File: config.mk
export PLATFORM = ihp-sg13g2
export DESIGN_NAME = mode_sequencer
export DESIGN_NICKNAME = d
export VERILOG_FILES = /design/src/rtl/mode_sequencer.sv
export SDC_FILE = /design/constraint.sdc
export NUM_CORES = 1
export LEC_CHECK = 0
export BUFFER_PORTS_ARGS = -buffer_cell sg13g2_buf_2
export CAP_MARGIN = 20
export CORE_MARGIN = 25
export CORE_UTILIZATION = 49
export DETAILED_ROUTE_END_ITERATION = 16
export PLACE_DENSITY_LB_ADDON = 0.08
export SYNTH_ARGS = -nofsm -noshare
export SYNTH_HDL_FRONTEND = slang
export SYNTH_SLANG_ARGS = --single-unit
export TNS_END_PERCENT = 10
File: constraint.sdc
create_clock -name clk -period 1.5 [get_ports clk]
set_clock_uncertainty 0.15 [all_clocks]
set_input_delay 0.3 -clock clk [delete_from_list [all_inputs] [get_ports clk]]
set_output_delay 0.3 -clock clk [all_outputs]
set_load 0.05 [all_outputs]
File: src/rtl/mode_sequencer.sv
// Debounced mode cycler with tick divider, per-mode activity
// counter and step-motor phase sequencer.
module mode_sequencer #(
  parameter int NUM_MODES    = 3,
  parameter int MODE_W       = 2,
  parameter int DEBOUNCE_CYC = 20,
  parameter int TICK_DIV     = 10,
  parameter int MOTOR_MODE   = 2,
  parameter int HALF_STEP    = 0
) (
  input  logic                 clk,
  input  logic                 rst,
  input  logic                 mode_btn,
  input  logic                 dir,
  output logic [MODE_W-1:0]    mode,
  output logic [NUM_MODES-1:0] mode_onehot,
  output logic                 mode_chg,
  output logic                 tick,
  output logic [7:0]           act_cnt,
  output logic [3:0]           step_motor
);

  localparam int DBW  = $clog2(DEBOUNCE_CYC + 1);
  localparam int DIVW = $clog2(TICK_DIV);

  localparam logic [DBW-1:0]    DB_LAST   = DBW'(DEBOUNCE_CYC - 1);
  localparam logic [DIVW-1:0]   DIV_LAST  = DIVW'(TICK_DIV - 1);
  localparam logic [MODE_W-1:0] MODE_LAST = MODE_W'(NUM_MODES - 1);
  localparam logic [MODE_W-1:0] MOT_MODE  = MODE_W'(MOTOR_MODE);
  localparam logic [2:0]        PH_MASK   = (HALF_STEP != 0) ? 3'b111 : 3'b011;

  logic [1:0]        sync_q;
  logic              db_q;
  logic [DBW-1:0]    dbcnt_q;
  logic [DIVW-1:0]   div_q;
  logic              tick_q;
  logic [MODE_W-1:0] mode_q;
  logic              chg_q;
  logic [7:0]        act_q;
  logic [2:0]        phase_q;

  logic              sync_lvl;
  logic              db_flip;
  logic              adv;
  logic              tick_d;
  logic              in_motor;
  logic [MODE_W-1:0] mode_d;
  logic [2:0]        phase_d;
  logic [3:0]        pat;

  always_comb begin
    sync_lvl = sync_q[1];
    db_flip  = (sync_lvl != db_q) && (dbcnt_q == DB_LAST);
    // only an accepted rising level advances the mode
    adv      = db_flip && sync_lvl;
    tick_d   = (div_q == DIV_LAST);
    in_motor = (mode_q == MOT_MODE);
    mode_d   = (mode_q == MODE_LAST) ? '0 : mode_q + 1'b1;
    phase_d  = dir ? (phase_q + 3'd1) : (phase_q - 3'd1);
    phase_d  = phase_d & PH_MASK;
  end

  always_comb begin
    pat = 4'b0000;
    if (HALF_STEP != 0) begin
      case (phase_q)
        3'd0:    pat = 4'b1000;
        3'd1:    pat = 4'b1100;
        3'd2:    pat = 4'b0100;
        3'd3:    pat = 4'b0110;
        3'd4:    pat = 4'b0010;
        3'd5:    pat = 4'b0011;
        3'd6:    pat = 4'b0001;
        default: pat = 4'b1001;
      endcase
    end else begin
      case (phase_q[1:0])
        2'd0:    pat = 4'b1100;
        2'd1:    pat = 4'b0110;
        2'd2:    pat = 4'b0011;
        default: pat = 4'b1001;
      endcase
    end
  end

  always_comb begin
    mode_onehot = '0;
    for (int i = 0; i < NUM_MODES; i++) begin
      mode_onehot[i] = (mode_q == MODE_W'(i));
    end
  end

  always_ff @(posedge clk or negedge rst) begin
    if (!rst) begin
      sync_q  <= '0;
      db_q    <= 1'b0;
      dbcnt_q <= '0;
      div_q   <= '0;
      tick_q  <= 1'b0;
      mode_q  <= '0;
      chg_q   <= 1'b0;
      act_q   <= '0;
      phase_q <= '0;
    end else begin
      sync_q <= {sync_q[0], mode_btn};
      if (sync_lvl == db_q) begin
        dbcnt_q <= '0;
      end else if (db_flip) begin
        db_q    <= sync_lvl;
        dbcnt_q <= '0;
      end else begin
        dbcnt_q <= dbcnt_q + 1'b1;
      end
      div_q  <= tick_d ? '0 : div_q + 1'b1;
      tick_q <= tick_d;
      chg_q  <= adv;
      if (adv) mode_q <= mode_d;
      // a mode change on a tick edge still clears the counters
      if (adv) begin
        act_q <= '0;
      end else if (tick_d) begin
        act_q <= act_q + 8'd1;
      end
      if (adv) begin
        phase_q <= '0;
      end else if (tick_d && in_motor) begin
        phase_q <= phase_d;
      end
    end
  end

  assign mode       = mode_q;
  assign mode_chg   = chg_q;
  assign tick       = tick_q;
  assign act_cnt    = act_q;
  assign step_motor = in_motor ? pat : 4'b0000;

endmodule

# == Word-level counts from Yosys, hierarchy flattened ==
# Cells that the tools add are included.
# classes
addsub,6
eq_ne,8
n_mux,11
bitwise_logic,1
reduce_logical,8
# ops
op,count
$mux W8,2
$pmux W4 S3,1
$mux W5,2
$add A8 B1 Y8 const B,1
$mux W2,4
$mux W4,2
$add A5 B1 Y5 const B,1
$eq A5 B5 Y1 const B,1
$add A2 B1 Y2 const B,2
$add A4 B1 Y4 const B,1
$eq A2 B1 Y1 const B,2
$eq A2 B2 Y1 const B,2
$eq A4 B4 Y1 const B,1
$logic_not A2 Y1,2
$reduce_bool A2 Y1,2
$logic_and A1 B1 Y1,3
$reduce_and A2 Y1,1
$sub A2 B1 Y2 const B,1
$eq A1 B1 Y1,1
$ne A1 B1 Y1,1
$not A1 Y1,1
# totals
register_bits,26
out_inout_bits,19

# == Logic depth before layout (Yosys ltp) ==
# Gate-level depths: netlist of run 1.
# logic_depth
ltp_word,4
mapped_depth,6
mapped_depth_nobuf,4

# == Least setup slack after synthesis of run 1 ==
# No wires, ideal clock.
# synth_path
path_type,reg2out
startpoint,"register mode_q[1], in the netlist mode[1]"
endpoint,output step_motor[2]
arrival_time_ns,0.861
slack_ns,0.189
path_stages_with_launch,3
path_buffers,0
path_cell_list,dfrbpq_1 -> nand2b_1 -> nor2_1
# synth_between
elab_chain_len,2
# synth_lines
item,line_no,rtl
"start, declared",37,logic [MODE_W-1:0] mode_q;
"start signal, assigned",117,if (adv) mode_q <= mode_d;
$eq A2 B2 Y1,57,in_motor = (mode_q == MOT_MODE);
$mux W4,136,assign step_motor = in_motor ? pat : 4'b0000;
"end, declared",20,output logic [3:0] step_motor
# No other way between the ends.

# == Worst setup path after layout of run 1 ==
# layout_path
startpoint,"register mode_q[0], in the netlist mode[0]"
endpoint,output step_motor[0]
# Same word-level chain as after synthesis.

==> summary.md, run 1 <==
| Metric | Value |
|---|---|
| I/O pin count | 23 |
| GRT Residual Overflow | 0 |
| Type of the setup path with the least slack | flop to output port |
| Number of I/O port buffers | 22 |
| CTS tree | done |
| Startpoint of the worst hold path | sync_q[0]$_DFF_PN0_ |
| Area contributors post-synth | dfrbpq_1, xnor2_1, nor2_1, mux2_1, buf_8 |
| Count of routing violations after the opening detailed-route iteration | just under 60 |
| Cell Rows | 17 |
| Synth area leader | dfrbpq_1 |
| Setup_tns | 0 ns |
| Total number of clock tree sinks | 26 |
| Most frequent cells in the layout | buf_2, dfrbpq_1, nor2_1 |
| Hold worst-path end | sync_q[1]$_DFF_PN0_ |
| Post-layout min period | 1.38 ns |
| Crit path setup slack, layout | roughly 0.12 ns |
| Number of antenna diodes | 0 |
| Fraction of final layout cells with drive strength greater than 1 | 21.2% |
| Nets | 150 |
| Worst-path clk slew | approximately 0.070 ns |
| Via-per-instance ratio | about 5.5 |
| Worst Path Required | 1.05 ns |
| Most frequent standard cell in the layout excluding fill and tap cells | buf_2 |
| Die height | about 120 um |
| Drt total wl | 3.36 mm |
| Layout Area Growth over Synthesis | 11.2% |
| Final antenna-violating net count | 0 |
| Total leakage power | roughly 0.12 uW |
| Insertion delay of the later-clocked pin in the worst-skew pair | between 0.2 and 0.25 ns |
| Average detailed-routed wire length per instance | roughly 23 um |
| Count of final max-slew check failures | 0 |
| Die extent in x | between 100 and 150 um |
| FF+latch count, synth | 26 |
| Worst R2R Path Depth | 5 |
| Clock buffer count from CTS | 5 |
| Hold Crit Class | flop to flop |
| Initial cell density of the core | between 50% and 60% |
| Final number of hold-violating endpoints | 0 |
| Total Routing Usage GR | under 10% |
| Count of synthesis-stage warnings from yosys | 1 |
| Reg2Reg Setup Slack | around 0.28 ns |
| Clock Root Buffer | buf_2 |
| Result of the run | complete, no violations |
| Pre-CTS setup slack | ~0.25 ns |
| Peak per-stage delay on the critical path | around 0.22 ns |
| Setup crit end kind | output port |
| Wire length of the first global-routing pass | between 5 and 6 mm |
| Initial antenna violation count | 0 |
| Worst-Margin Slew | around 0.24 ns |
| Crit Reg-Reg Endpoint | phase_q[1]$_DFFE_PN0P_ |
| Number of max-fanout violations in the final report | 0 |
| Final setup violating endpoints | 0 |
| CP startpoint kind | flop |
| Peak supply drop | between 0.002 and 0.003 V |
| DRC | 0 |
| Final period utilization | 91.9% |
| Total number of vias | between 800 and 900 |
| Post-synthesis cell type count | 26 |
| Core footprint | about 4300 um^2 |
| Global placer's final weighted congestion | roughly 0.51 |
| Master of the slowest instance on the critical path | dfrbpq_1 |
| Fill cells | ~240 |
| Max cap viols | 0 |
| Endpoint arrival time on the critical path | between 0.9 and 1 ns |
| Area of the mapped netlist | 2190 um^2 |
| Largest fanout on the critical path | 5 |
| Instance count of the mapped netlist | roughly 110 |
| PD cells | between 400 and 500 nW/um^2 |
| Ordered cell list for the critical path | nand2b_1, inv_1, and2_1, buf_2 |
| Highest Clock Rate | around 730 MHz |
| Pin count of the biggest net entering global routing | 9 |
| Part of the Yosys area used for sequential elements | about 58% |
| Vias in the first global route | ~870 |
| Number of H-tree levels | 2 |
| Max-Slew Margin vs Limit | between 90% and 100% |
| Inserted tap cell count | 0 |
| Share of Yosys cell area claimed by the top area cell type | between 50 and 60% |
| Setup repair after global routing missed its margin | no |
| Syn Nets | about 120 |
| Post CTS Setup Buffer Count | 0 |
| Worst R2R Start | div_q[1]$_DFF_PN0_ |
| Worst hold path cell count | 0 |
| Total Die Area | around 14,000 um^2 |
| Number of detailed-routing iterations run before antenna repair | 4 |
| HPWL after DPL | 2.68 mm |
| CTS max path bufs | 2 |
| Synth Area per Inst | a little under 20 um^2 |
worst max-delay path, delay by kind of cell, from the launching register on:
family | cells | cell delay (ns)
AND/OR/NAND/NOR | 2 | 0.27
buffers and inverters | 2 | 0.23
flip-flops | 1 | 0.22
metrics by stage:
stage          hold WS (ns)  cell area [um^2]  util [%]  cells  power, uW
2_1_floorplan        0.0336              2190         -    114        961
3_3_place_gp         0.0340              2370      55.6    138        977
3_5_place_dp         0.0356              2370      55.6    138        977
4_1_cts              0.0128              2420      56.9    145       1180
5_1_grt              0.0612              2440      57.3    146       1210
6_report             0.0537              2440      57.3    146       1170
flip-flops by register name (all words and copies together), names as in the netlist:
| name | flops |
|---|---|
| act_cnt | 8 |
| dbcnt_q | 5 |
| div_q | 4 |
| mode | 2 |
| phase_q | 2 |
| sync_q | 2 |
| db_q | 1 |
| mode_chg | 1 |
| tick | 1 |
layout make-up:
cell class,count,area (um^2),share of cell area [%]
flip-flops and latches,26,1270,52.2
multi-input cells,75,798,32.7
repair buffers,30,267,10.9
clock buffers,5,45.4,1.86
inverters,8,43.5,1.79
clock inverters,2,10.9,0.446
synth_stat cells, drive strengths merged:
library cell   n
a21o           1
nand2          6
buf            5
a22oi          1
inv            8
xnor2         13
a21oi          3
xor2           3
nand4          2
mux2           3
nand2b         5
nor2          16
nor3           6
o21ai          4
dfrbpq        26
nor2b          3
nor4           4
nand3          2
and2           3
power by group:
part           internal, uW  switching, uW
clock                  71.1            139
sequential              928           6.46
combinational          11.0           14.8
total                  1010            160
logic make-up after synthesis:
logic type | Yosys count | synth area share, %
muxes | 3 | 2.48
xor gates and xnor gates | 16 | 10.6
and+or+nand+nor | 47 | 19.4
buffers and inverters | 13 | 5.54
AOI/OAI and AO/OA | 9 | 3.97
DFF | 26 | 58.1
timing repair:
action,in CTS,in global routing
hold endpoints to repair,0,1
endpoints found under the setup margin,0,0
gates resized for setup,0,0
hold buffers,0,1
how the worst max path moves through the flow:
| stage | from | endpoint | slack (ns) | cells past startpoint |
|---|---|---|---|---|
| 2_1_floorplan | mode[1]$_DFFE_PN0P_ | step_motor[2] | 0.19 | 2 |
| 3_3_place_gp | dbcnt_q[0]$_DFF_PN0_ | act_cnt[4]$_DFFE_PN0P_ | 0.27 | 5 |
| 3_5_place_dp | dbcnt_q[0]$_DFF_PN0_ | phase_q[1]$_DFFE_PN0P_ | 0.25 | 5 |
| 4_1_cts | mode[0]$_DFFE_PN0P_ | step_motor[0] | 0.1 | 4 |
| 5_1_grt | mode[0]$_DFFE_PN0P_ | step_motor[3] | 0.02 | 4 |
| 6_report | mode[0]$_DFFE_PN0P_ | step_motor[0] | 0.12 | 4 |
layer usage:
metal	vias up	wire length [um]	global-route usage, %
Metal5	-	0	0
Metal4	0	22	0
Metal3	4	1540	6.16
Metal2	343	1790	8.80
Metal1	454	-	-
No activity file was read; power rests on OpenSTA's default activity.
==> run 2: changes to the inputs <==
--- a/config.mk
+++ b/config.mk
@@ -7,10 +7,11 @@
 export LEC_CHECK = 0
 export BUFFER_PORTS_ARGS = -buffer_cell sg13g2_buf_2
 export CAP_MARGIN = 20
-export CORE_MARGIN = 25
+export CORE_MARGIN = 17
 export CORE_UTILIZATION = 49
 export DETAILED_ROUTE_END_ITERATION = 16
 export PLACE_DENSITY_LB_ADDON = 0.08
+export REMOVE_ABC_BUFFERS = 1
 export SYNTH_ARGS = -nofsm -noshare
 export SYNTH_HDL_FRONTEND = slang
 export SYNTH_SLANG_ARGS = --single-unit
==> summary.md, run 2 (synthesized netlist as in run 1, its figures left out) <==
| Metric | Value |
|---|---|
| Result of the run | complete, no violations (unchanged) |
| Max cap viols | 0 (unchanged) |
| Number of cells upsized or downsized after cts | 0 (unchanged) |
| Worst-Margin Slew | 0.249 ns (was 0.236 ns) |
| Pin count of the biggest net entering global routing | 9 (unchanged) |
| Worst-path clk slew | 0.07 ns (about the same) |
| CP startpoint kind | flop (unchanged) |
| Worst Path Required | 1.05 ns (about the same) |
| Final antenna-violating net count | 0 (unchanged) |
| Clock buffer count from CTS | 5 (unchanged) |
| Count of final max-slew check failures | 0 (unchanged) |
| Drt total wl | 3.18 mm (was 3.36 mm) |
| Setup crit end kind | output port (unchanged) |
| Total leakage power | 0.121 uW (was 0.125 uW) |
| Insertion delay of the later-clocked pin in the worst-skew pair | 0.20 ns (was 0.21 ns) |
| Number of antenna diodes | 0 (unchanged) |
| Most frequent cells in the layout | buf_2, dfrbpq_1, nor2_1 (unchanged) |
| Max-Slew Margin vs Limit | 90.1% (was 90.6%) |
| Count of routing violations after the opening detailed-route iteration | 26 (was 58) |
| Clock Root Buffer | buf_2 (unchanged) |
| Post CTS Setup Buffer Count | 0 (unchanged) |
| Cell type group with the largest total delay on the critical path | simple AND/OR/NAND/NOR gates (unchanged) |
| DRC | 0 (unchanged) |
| PD cells | 483 nW/um^2 (was 480 nW/um^2) |
| Number of detailed-routing iterations run before antenna repair | 4 (unchanged) |
| Sum of buffers and inverters on the critical path | 2 (unchanged) |
| Peak per-stage delay on the critical path | 0.24 ns (was 0.22 ns) |
| Max FFs per register | 8 (unchanged) |
| Final number of hold-violating endpoints | 0 (unchanged) |
| Die extent in x | 101 um (was 117 um) |
| Type of the setup path with the least slack | flop to output port (unchanged) |
| Crit path setup slack, layout | 0.136 ns (was 0.122 ns) |
| Initial antenna violation count | 0 (unchanged) |
| Via-per-instance ratio | 5.51 (was 5.49) |
| Hold buffer count at cts | 0 (unchanged) |
| Global placer's final weighted congestion | 0.515 (was 0.507) |
| Total Routing Usage GR | 4.72% (was 3.67%) |
| Number of H-tree levels | 2 (unchanged) |
| Ordered cell list for the critical path | nand2b_1, inv_1, and2_1, buf_2 (unchanged) |
| Final period utilization | 90.9% (was 91.9%) |
| Total number of vias | 794 (was 801) |
| Master of the slowest instance on the critical path | dfrbpq_1 (unchanged) |
| Number of max-fanout violations in the final report | 0 (unchanged) |
| CTS max path bufs | 2 (unchanged) |
| Largest fanout on the critical path | 5 (unchanged) |
| Number of I/O port buffers | 22 (unchanged) |
| Initial cell density of the core | 51.5% (unchanged) |
| Cell Rows | 17 (unchanged) |
| Setup repair after global routing missed its margin | no (unchanged) |
| Vias in the first global route | 858 (was 873) |
| Wire length of the first global-routing pass | 5.28 mm (was 5.47 mm) |
| Fraction of final layout cells with drive strength greater than 1 | 21.5% (was 21.2%) |
| Endpoint arrival time on the critical path | 0.91 ns (was 0.93 ns) |
| HPWL after DPL | 2.44 mm (was 2.68 mm) |
| Final setup violating endpoints | 0 (unchanged) |
| Peak supply drop | 0.00348 V (was 0.00270 V) |
| CTS tree | done (unchanged) |
| Total Die Area | 10,200 um^2 (was 13,700 um^2) |
| Highest Clock Rate | 733 MHz (was 726 MHz) |
| Pre-CTS setup slack | 0.286 ns (was 0.247 ns) |
| Layout Area Growth over Synthesis | 10.1% (was 11.2%) |
| Hold Crit Class | input pin to flop (was flop to flop) |
| I/O pin count | 23 (unchanged) |
| GRT Residual Overflow | 0 (unchanged) |
| Die height | 101 um (was 117 um) |
| Nets | 148 (was 150) |
| Inserted tap cell count | 0 (unchanged) |
| Average detailed-routed wire length per instance | 22.1 um (was 23.0 um) |
| Most frequent standard cell in the layout excluding fill and tap cells | buf_2 (unchanged) |
| Setup_tns | 0 ns (unchanged) |
| Post-layout min period | 1.36 ns (was 1.38 ns) |
| Core footprint | 4260 um^2 (unchanged) |
| Total number of clock tree sinks | 26 (unchanged) |
[run 2: cell count changes in the layout (fill, tap and decap cells not counted)]
cell and delta:
dlygate4sd3_1 -1, buf_1 -1
[run 2: metrics by stage]
step           std cells  power, uW  area [um^2]  utilization, %  hold WS (ns)
3_3_place_gp         137        976         2360            55.4        0.0342
6_report             144       1170         2410            56.7        0.0248
2_1_floorplan        109        961         2120               -        0.0336
5_1_grt              144       1200         2410            56.7       0.00288
4_1_cts              144       1180         2410            56.7        0.0167
3_5_place_dp         137        976         2360            55.4        0.0380
[run 2: report_power, final]
group	switching, uW	internal [uW]	total (uW)
logic	14.2	9.26	23.5
registers	6.41	928	934
clock network	137	71.1	208
[run 2: cell type report]
class,instances,area [um^2]
fillers,253,1840
flip-flops and latches,26,1270
multi-input cells,75,798
repair buffers,28,243
clock buffers,5,45.4
inverters,8,43.5
clock inverters,2,10.9
[run 2: metal layers]
layer / GRT usage, % / up-vias / wire length [um]
Metal1: - / 449 / -
Metal2: 12.5 / 341 / 1810
Metal3: 7.12 / 4 / 1350
Metal4: 0 / 0 / 17
Metal5: 0 / - / 0
[run 2: final timing paths]
path / start / to / slack (ns) / cells after the start
setup / recovery: mode[1]$_DFFE_PN0P_ / step_motor[0] / 0.14 / 4
hold / removal: mode_btn / sync_q[0]$_DFF_PN0_ / 0.02 / 1
setup reg to reg: div_q[0]$_DFF_PN0_ / act_cnt[7]$_DFFE_PN0P_ / 0.26 / 4
hold reg to reg: sync_q[0]$_DFF_PN0_ / sync_q[1]$_DFF_PN0_ / 0.06 / 0
max in group asynchronous: rst / act_cnt[4]$_DFFE_PN0P_ / 0.73 / 2
min in group asynchronous: rst / sync_q[0]$_DFF_PN0_ / 0.17 / 1
